$ cat src/rtl/delay_step_pkg.sv
// Shared state/step types and limit arithmetic for the delay step scheduler.
package delay_step_pkg;

    typedef enum logic [1:0] {IDLE, STEP, DWELL, DONE} state_t;
    typedef enum logic [1:0] {NONE, UP, DN, RST} step_kind_t;

    localparam int MAX_WIDTH = 32;
    localparam int STEPS_W   = 16;

    // One bit wider than the operands so value+increment and min+increment never wrap.
    function automatic logic step_allowed(
        input step_kind_t             kind,
        input logic [MAX_WIDTH-1:0]   val,
        input logic [MAX_WIDTH-1:0]   inc,
        input logic [MAX_WIDTH-1:0]   lim
    );
        logic ok;
        case (kind)
            UP:      ok = ({1'b0, val} + {1'b0, inc}) <= {1'b0, lim};
            DN:      ok = {1'b0, val} >= ({1'b0, lim} + {1'b0, inc});
            default: ok = 1'b1;
        endcase
        return ok;
    endfunction

endpackage

$ cat src/rtl/dwell_timer.sv
// Loadable down-counter; expire is high during the last cycle of a loaded count.
module dwell_timer #(
    parameter int DWELL_W = 16
) (
    input  logic               clk,
    input  logic               reset,
    input  logic               load,
    input  logic [DWELL_W-1:0] load_value,
    output logic               expire
);

    logic [DWELL_W-1:0] count;

    always_ff @(posedge clk) begin
        if (reset) begin
            count <= '0;
        end else if (load) begin
            count <= load_value;
        end else if (count != '0) begin
            count <= count - DWELL_W'(1);
        end
    end

    assign expire = (count == DWELL_W'(1));

endmodule

$ cat src/rtl/delay_step_scheduler.sv
// Arbitrates manual and scan-engine step requests for the up/down delay counter.
// Define SCAN_WRAP_EN to make a limit-refused scan step reload the counter and keep scanning.
module delay_step_scheduler
    import delay_step_pkg::*;
#(
    parameter int WIDTH   = 16,
    parameter int DWELL_W = 16
) (
    input  logic               clk,
    input  logic               reset,
    input  logic               btn_up,
    input  logic               btn_dn,
    input  logic               btn_rst,
    input  logic               scan_start,
    input  logic               scan_abort,
    input  logic               scan_dir,
    input  logic [STEPS_W-1:0] scan_steps,
    input  logic [DWELL_W-1:0] dwell,
    input  logic [WIDTH-1:0]   preload,
    input  logic [WIDTH-1:0]   increment,
    input  logic [WIDTH-1:0]   min_val,
    input  logic [WIDTH-1:0]   max_val,
    output logic               cnt_up,
    output logic               cnt_dn,
    output logic               cnt_rst,
    output logic [WIDTH-1:0]   value,
    output logic               busy,
    output logic               done,
    output logic               limit_hit
);

    state_t             state, state_next;
    step_kind_t         kind_next, scan_kind;
    logic [STEPS_W-1:0] remaining, remaining_next;
    logic [WIDTH-1:0]   value_next, value_up, value_dn;
    logic [DWELL_W-1:0] dwell_lat, dwell_eff;
    logic               dir_lat;
    logic               done_next, limit_next, timer_load, latch_scan, end_scan;
    logic               scan_active, up_ok, dn_ok, scan_ok, timer_expire;

    assign scan_active = (state == STEP) || (state == DWELL);
    assign scan_kind   = dir_lat ? UP : DN;
    assign up_ok       = step_allowed(UP, MAX_WIDTH'(value), MAX_WIDTH'(increment), MAX_WIDTH'(max_val));
    assign dn_ok       = step_allowed(DN, MAX_WIDTH'(value), MAX_WIDTH'(increment), MAX_WIDTH'(min_val));
    assign scan_ok     = dir_lat ? up_ok : dn_ok;
    assign value_up    = value + increment;
    assign value_dn    = value - increment;
    assign dwell_eff   = (dwell_lat == '0) ? DWELL_W'(1) : dwell_lat;

    dwell_timer #(.DWELL_W(DWELL_W)) u_dwell_timer (
        .clk        (clk),
        .reset      (reset),
        .load       (timer_load),
        .load_value (dwell_eff),
        .expire     (timer_expire)
    );

    // One action per cycle, highest priority first: reload, abort, scan step, manual up/down, scan start.
    always_comb begin
        state_next     = (state == DONE) ? IDLE : state;
        remaining_next = remaining;
        value_next     = value;
        kind_next      = NONE;
        done_next      = 1'b0;
        limit_next     = 1'b0;
        timer_load     = 1'b0;
        latch_scan     = 1'b0;
        end_scan       = 1'b0;

        if (btn_rst) begin
            kind_next  = RST;
            value_next = preload;
            if (scan_active) begin
                done_next  = 1'b1;
                state_next = IDLE;
            end
        end else if (scan_abort && scan_active) begin
            done_next  = 1'b1;
            state_next = DONE;
        end else if (state == STEP) begin
            remaining_next = remaining - STEPS_W'(1);
            if (scan_ok) begin
                kind_next  = scan_kind;
                value_next = dir_lat ? value_up : value_dn;
            end else begin
                limit_next = 1'b1;
`ifdef SCAN_WRAP_EN
                kind_next  = RST;
                value_next = preload;
`else
                end_scan   = 1'b1;
`endif
            end
            if (remaining == STEPS_W'(1)) begin
                end_scan = 1'b1;
            end
            if (end_scan) begin
                done_next  = 1'b1;
                state_next = DONE;
            end else begin
                timer_load = 1'b1;
                state_next = DWELL;
            end
        end else if (scan_active) begin
            if (timer_expire) begin
                state_next = STEP;
            end
        end else if (btn_up) begin
            if (up_ok) begin
                kind_next  = UP;
                value_next = value_up;
            end else begin
                limit_next = 1'b1;
            end
        end else if (btn_dn) begin
            if (dn_ok) begin
                kind_next  = DN;
                value_next = value_dn;
            end else begin
                limit_next = 1'b1;
            end
        end else if (scan_start && (state == IDLE)) begin
            if (scan_steps == '0) begin
                done_next = 1'b1;
            end else begin
                latch_scan     = 1'b1;
                remaining_next = scan_steps;
                state_next     = STEP;
            end
        end
    end

    always_ff @(posedge clk) begin
        if (reset) begin
            state     <= IDLE;
            remaining <= '0;
            dir_lat   <= 1'b0;
            dwell_lat <= '0;
            value     <= preload;
            cnt_up    <= 1'b0;
            cnt_dn    <= 1'b0;
            cnt_rst   <= 1'b0;
            busy      <= 1'b0;
            done      <= 1'b0;
            limit_hit <= 1'b0;
        end else begin
            state     <= state_next;
            remaining <= remaining_next;
            value     <= value_next;
            cnt_up    <= (kind_next == UP);
            cnt_dn    <= (kind_next == DN);
            cnt_rst   <= (kind_next == RST);
            busy      <= (state_next == STEP) || (state_next == DWELL);
            done      <= done_next;
            limit_hit <= limit_next;
            if (latch_scan) begin
                dir_lat   <= scan_dir;
                dwell_lat <= dwell;
            end
        end
    end

endmodule
$ cat config.mk
export PLATFORM = ihp-sg13g2
export DESIGN_NAME = delay_step_scheduler
export DESIGN_NICKNAME = d
export VERILOG_FILES = /design/src/rtl/delay_step_pkg.sv /design/src/rtl/dwell_timer.sv /design/src/rtl/delay_step_scheduler.sv
export SDC_FILE = /design/constraint.sdc
export NUM_CORES = 1
export LEC_CHECK = 0
export BUFFER_PORTS_ARGS = -buffer_cell sg13g2_buf_2
export CAP_MARGIN = 40
export CORE_MARGIN = 17
export CORE_UTILIZATION = 35
export CTS_CLUSTER_DIAMETER = 200
export CTS_CLUSTER_SIZE = 6
export DETAILED_ROUTE_END_ITERATION = 6
export GPL_ROUTABILITY_DRIVEN = 0
export PLACE_DENSITY = 0.51
export SETUP_SLACK_MARGIN = 0.3
export SLEW_MARGIN = 20
export SYNTH_ARGS = -nofsm -noshare
export SYNTH_HDL_FRONTEND = slang
export SYNTH_SLANG_ARGS = --single-unit
$ cat constraint.sdc
create_clock -name clk -period 3.8 [get_ports clk]
set_input_delay 0.19 -clock clk [delete_from_list [all_inputs] [get_ports clk]]
set_output_delay 0.19 -clock clk [all_outputs]
set_load 0.05 [all_outputs]
==> Word level (Yosys, flattened, before mapping) <==
Cells that the tools add are included.
{ "totals": {"out_inout_bits": 22, "input_bits": 104, "word_cells": 131, "register_bits": 73} }
{ "op_classes": {"n_lt_le_gt_ge": 2, "mux": 76, "add_sub_neg": 6, "bitwise_logic": 2, "eq_ne": 18, "reduce_logical": 15} }
{ "ops": {"columns": ["cell", "count"], "rows": [
  ["16-bit two-way mux", 20],
  ["2-bit two-way mux", 20],
  ["1-bit two-way mux", 36],
  ["16-bit by 16-bit adder with 17-bit output", 2],
  ["16-bit by 1-bit equality test with 1-bit output, second input constant", 2],
  ["16-bit logical NOT", 2],
  ["16-bit by 1-bit subtractor with 16-bit output, second input constant", 2],
  ["16-bit by 17-bit >= comparator with 1-bit output", 1],
  ["17-bit by 16-bit <= comparator with 1-bit output", 1],
  ["16-bit adder", 1],
  ["16-bit nonzero test", 1],
  ["16-bit subtractor", 1],
  ["2-bit equality test, second input constant", 5],
  ["5-bit nonzero test", 2],
  ["7-bit AND reduction", 1],
  ["2-bit by 1-bit equality test with 1-bit output, second input constant", 3],
  ["2-bit by 1-bit inequality test with 1-bit output, second input constant", 3],
  ["6-bit AND reduction", 1],
  ["5-bit by 2-bit inequality test with 1-bit output, second input constant", 1],
  ["4-bit by 3-bit inequality test with 1-bit output, second input constant", 1],
  ["4-bit inequality test, second input constant", 1],
  ["2-bit nonzero test", 2],
  ["3-bit inequality test, second input constant", 1],
  ["3-bit OR reduction", 1],
  ["other kinds (5)", 8]
]} }

==> Logic depth before layout (Yosys ltp) <==
{ "depth": {"ltp_word": 14, "mapped_depth": 24, "mapped_depth_nobuf": 18} }

==> By module <==
A second synthesis with hierarchy kept.
{ "unflattened": {"hier_cells": 1197, "area_unflattened_um2": 14783.9} }
{ "modules_own_cells": {"columns": ["mod", "area_each_um2", "seq_area_each_um2", "instances", "cells_each"], "rows": [
  ["delay_step_scheduler", 12891.5, 2792.4, 1, 1066],
  ["dwell_timer", 1892.4, 783.8, 1, 131]
]} }

==> Worst setup path before layout <==
Ideal clock, no wire load.
{ "synth_path": {"kind": "register -> register", "from": "reg value[5]", "to": "reg u_dwell_timer.count[6]", "synth_period_minus_slack_ps": 3134, "path_stages_with_launch": 23, "path_slack_ps": 666, "required_time_ps": 3683, "setup_ps": 117, "arrival_ps": 3017, "n_path_buf": 6, "cell_sequence": "dfrbpq_1 -> buf_8 -> xor2_1 -> nand2_2 -> nor4_2 -> o21ai_1 -> and3_1 -> buf_4 -> o21ai_1 -> a22oi_1 -> buf_4 -> a221oi_1 -> xnor2_1 -> nand2_2 -> a221oi_1 -> or2_1 -> buf_8 -> mux2_2 -> and4_1 -> buf_8 -> buf_16 -> mux2_1 -> and2_1"} }
{ "synth_via": {"elab_chain_cells": 13, "elab_cells_between_ends": 15, "classes_between": "1 x add/sub; 2 x order compare; 11 x mux; 1 x reduce/logical"} }
{ "synth_rtl": {"columns": ["element", "line_no", "rtl"], "rows": [
  ["start, declared", "delay_step_scheduler.sv:26", "output logic [WIDTH-1:0] value,"],
  ["start signal, assigned", "delay_step_scheduler.sv:139", "value <= preload;"],
  ["start signal, assigned", "delay_step_scheduler.sv:149", "value <= value_next;"],
  ["16-bit by 16-bit adder with 17-bit output", "delay_step_pkg.sv:19", "UP: ok = ({1'b0, val} + {1'b0, inc}) <= {1'b0, lim};"],
  ["17-bit by 16-bit <= comparator with 1-bit output", "delay_step_pkg.sv:19", null],
  ["1-bit two-way mux *", "delay_step_scheduler.sv:45", "assign scan_ok = dir_lat ? up_ok : dn_ok;"],
  ["1-bit two-way mux *", "delay_step_scheduler.sv:82", "if (scan_ok) begin"],
  ["1-bit two-way mux *", "delay_step_scheduler.sv:94", "if (remaining == STEPS_W'(1)) begin"],
  ["1-bit two-way mux *", "delay_step_scheduler.sv:80", "end else if (state == STEP) begin"],
  ["1-bit two-way mux *", "delay_step_scheduler.sv:77", "end else if (scan_abort && scan_active) begin"],
  ["1-bit two-way mux *", "delay_step_scheduler.sv:70", "if (btn_rst) begin"],
  ["1-bit two-way mux *", "delay_step_scheduler.sv:97", "if (end_scan) begin"],
  ["1-bit two-way mux *", "delay_step_scheduler.sv:80", null],
  ["1-bit two-way mux *", "delay_step_scheduler.sv:77", null],
  ["1-bit two-way mux *", "delay_step_scheduler.sv:70", null],
  ["16-bit two-way mux or 2-bit nonzero test (tied branches)", null, null],
  ["end signal, assigned", "dwell_timer.sv:18", "count <= load_value;"],
  ["end signal, assigned", "dwell_timer.sv:20", "count <= count - DWELL_W'(1);"],
  ["end, declared", "dwell_timer.sv:12", "logic [DWELL_W-1:0] count;"]
]} }
Every way passes the cells marked *; elsewhere a longest branch is shown, timed or not. The select of a mux whose other input is x is not followed.
A chain may end at the register's enable or synchronous reset.

==> Final worst setup path <==
{ "layout_path": {"from": "reg value[5]", "to": "reg u_dwell_timer.count[7]"} }
Same word-level chain as after synthesis.

==> impl_metrics.toml <==
[layout]
final-instance-count-excl-fill = 1280
layout-drive-gt1-share_pct = 12.9
fin_nets = 1379
layout_common_cells = "buf_2, o21ai_1, nor2_1"
area_growth_pct = 17.6
final_common_cell = "buf_2"
diodes = 0

[outcome]
violations = "max-fanout violations"
outcome = "finished, violations left"

[grt]
antenna_found_initial = 0
grt_usage_pct = 8.13
grt_pass1_wl_um = 50100
overflow = 0
grt_max_degree = 17
grt_pass1_vias = 7962

[logic_synthesis]
synth-compound-area-share_pct = 21.7
synthMuxAreaShare_pct = 3.97
yosysUniqueCellTypes = 35
yosysWarnings = 1
synth-seq-cells = 73
syn_area_mm2 = 0.0133
yosysSeqAreaShare_pct = 26.9
synth_comb_area_leader = "simple AND/OR/NAND/NOR gates"
synthFlopType = "dfrbpq_1"
synth_xor_xnor_area_share_pct = 8.41
synthSimpleGateAreaFrac_pct = 30.9
syn_inst = 1056
post_synth.cell_area_avg_um2 = 12.6

[route]
vias = 7716
drc = 0
wirelength_um = 32400
dr_wl_metal4_um = 696
route.metal3.wl_um = 14100
firstDrtPassIters = 5
first_iter_violations = 435
wl_metal2_um = 17600
ant_nets = 0
wl_per_cell_um = 25.3
viasPerCell = 6.03

[pwr]
leakage_nw = 1420
power_mw = 3.21
power_density_mw_per_mm2 = 205
vdd_ir_drop_max_v = 0.00312

[sta]
tns_ps = 0
drv_fanout = 1
final_hold_viol_count = 0
fmax_mhz = 303
setup_ws_ps = 496
skew_ps = 4.86
finalSetupViolCount = 0
finalCritPeriodShare_pct = 86.9
slew_violations = 0
fin_crit_ps = 3300
max_slew.worst_pin.slew_ps = 395
relSlewSlack_pct = 84.2
rsz0062_at_grt = "no"

[clock_network]
htree_levels = 4
clockBufferDepth = 2
cts_buffers = 17
clkSinkCount = 73
cts_tree = "built"
clk_latency_ps = 300
cts-hold-fix-buffers = 0
clkTransAtPathRegs_ps = 30
cts-root-buf = "buf_8"

[placement]
dp_slack_ps = 236
dpl.hpwl_um = 26600
port_buffers = 125
dp.cells = 1240

[floorplan]
die_y_um = 229
n_tap_cell = 0
fp-row-count = 51
die_width_um = 229
start_util_pct = 35.5
fp.coreArea_mm2 = 0.0375
ios = 126
dieArea_mm2 = 0.0524

[critical_path]
r2r_start = "value[5]"
cp_slowest_cell = "dfrbpq_2"
crit_chain = "xor2_1, buf_1, nand4_1, nor2b_1, a221oi_1, or2_1, buf_2, nand4_1, a221oi_1, o21ai_1, o21ai_1, nand4_1, a221oi_1, buf_2, a221oi_1, or2_1, mux2_2, and4_2, buf_2, buf_1, or3_1, a21oi_1"
path_max_fanout = 8
worstPathRequired_ps = 3970
worstSetupEndpoint = "u_dwell_timer.count[7]"
path_depth = 22
crit_type = "flop to flop"
crit_family = "simple AND/OR/NAND/NOR gates"
rrSetupSlack_ps = 500
r2r_cells = 22
r2r-end = "u_dwell_timer.count[7]"
critPathMaxStageDelay_ps = 220
crit_arrival_ps = 3470
crit_path_frequent_cell = "a221oi_1"
worst-path-buf-inv = 5
cp-start-kind = "flop"
end_kind = "flop"
cp-startpoint = "value[5]"

[run]
max-cap-violations = 0

[worst_hold_path]
hold_class = "input port to flop"
synthesized netlist by cell type (2+ instances only):
cell type | number | area share (%)
a221oi_1 | 27 | 2.9
o21ai_1 | 113 | 7.7
buf_8 | 6 | 1.1
nor4_1 | 15 | 1.2
xor2_1 | 25 | 2.7
buf_1 | 67 | 3.7
nor2_1 | 98 | 5.4
and4_1 | 3 | 0.33
nand4_1 | 16 | 1.3
xnor2_1 | 52 | 5.7
mux2_1 | 28 | 3.8
or4_1 | 3 | 0.33
nand2_2 | 2 | 0.16
or3_1 | 19 | 1.8
buf_2 | 10 | 0.68
nand2_1 | 80 | 4.4
dfrbpq_1 | 73 | 27
buf_4 | 5 | 0.55
a21oi_1 | 72 | 4.9
a21o_1 | 26 | 2.5
inv_1 | 43 | 1.8
nand3_1 | 60 | 4.1
a21oi_2 | 3 | 0.33
nor2b_1 | 17 | 1.2
a22oi_1 | 41 | 3.3
or2_1 | 12 | 0.82
nor3_1 | 42 | 2.9
nand2b_1 | 34 | 2.3
and2_1 | 43 | 2.9
and3_1 | 8 | 0.76
nand3b_1 | 9 | 0.86
worst register-to-register path, stage by stage (launching register included):
cell and delay (ps):
dfrbpq_2 220, xor2_1 190, buf_1 110, nand4_1 170
nor2b_1 120, a221oi_1 170, or2_1 150, buf_2 100
nand4_1 150, a221oi_1 170, o21ai_1 120, o21ai_1 110
nand4_1 150, a221oi_1 160, buf_2 120, a221oi_1 70
or2_1 150, mux2_2 170, and4_2 140, buf_2 120
buf_1 100, or3_1 150, a21oi_1 70
flip-flops by register name, summed over array words and instances (netlist names):
name	flops
remaining	16
busy	1
done	1
dwell_lat	16
value	16
u_dwell_timer.count	16
cnt_up	1
cnt_dn	1
state	2
limit_hit	1
dir_lat	1
cnt_rst	1
cells by family (layout without fill, tap and decap cells):
group / count (synthesis) / count (layout)
flip-flops: 73 / 73
XOR/XNOR: 77 / 77
multiplexers: 29 / 29
AO/OA/AOI/OAI: 282 / 282
buffers and inverters: 132 / 284
AND/OR/NAND/NOR: 462 / 462
other: 1 / 73
area by class of cell:
| type | instances | area [µm²] |
|---|---|---|
| timing repair buffer | 217 | 1840 |
| clock buffer | 17 | 749 |
| inverter | 43 | 234 |
| fill | 2469 | 21800 |
| sequential | 73 | 3580 |
| multi-input combinational | 850 | 8660 |
| tie | 73 | 530 |
| clock inverter | 7 | 38.1 |
per-layer routing:
| layer | up-vias | part of all wire (%) | track usage [%] |
|---|---|---|---|
| Metal1 | 4121 | - | - |
| Metal2 | 3472 | 54 | 20.0 |
| Metal3 | 123 | 44 | 13.1 |
| Metal4 | 0 | 2.1 | 0.125 |
| Metal5 | - | 0 | 0 |
report_power, final:
group / switching [mW] / internal (mW)
Clock: 0.275 / 0.635
Combinational: 0.610 / 0.460
Sequential: 0.0642 / 1.17
Total: 0.949 / 2.26
repair_timing:
action | 4_1_cts | 5_1_grt
setup buffers | 4 | 12
pin swaps | 2 | 12
endpoints found under the hold margin | 0 | 0
endpoints found under the setup margin | 8 | 32
gates resized for setup | 0 | 4
worst min path at each step:
stage | from | end | slack [ps] | cells past startpoint
2_1_floorplan | remaining[8] | remaining[8] | 280 | 2
3_3_place_gp | dwell_lat[9] | u_dwell_timer.count[9] | 300 | 2
3_5_place_dp | remaining[8] | remaining[8] | 310 | 2
4_1_cts | reset | remaining[6] | 80 | 2
5_1_grt | reset | remaining[3] | 80 | 2
6_report | reset | remaining[6] | 100 | 2
per-stage QoR:
step	utilization (%)	hold slack, ps	cell area [µm²]
final	41.7	99.4	15600
after global routing	41.7	82.3	15600
after CTS	41.4	77.4	15500
after detailed placement	39.2	306	14700
after global placement	39.2	305	14700
after floorplan	-	278	13800
(Power assumes the default switching activity.)
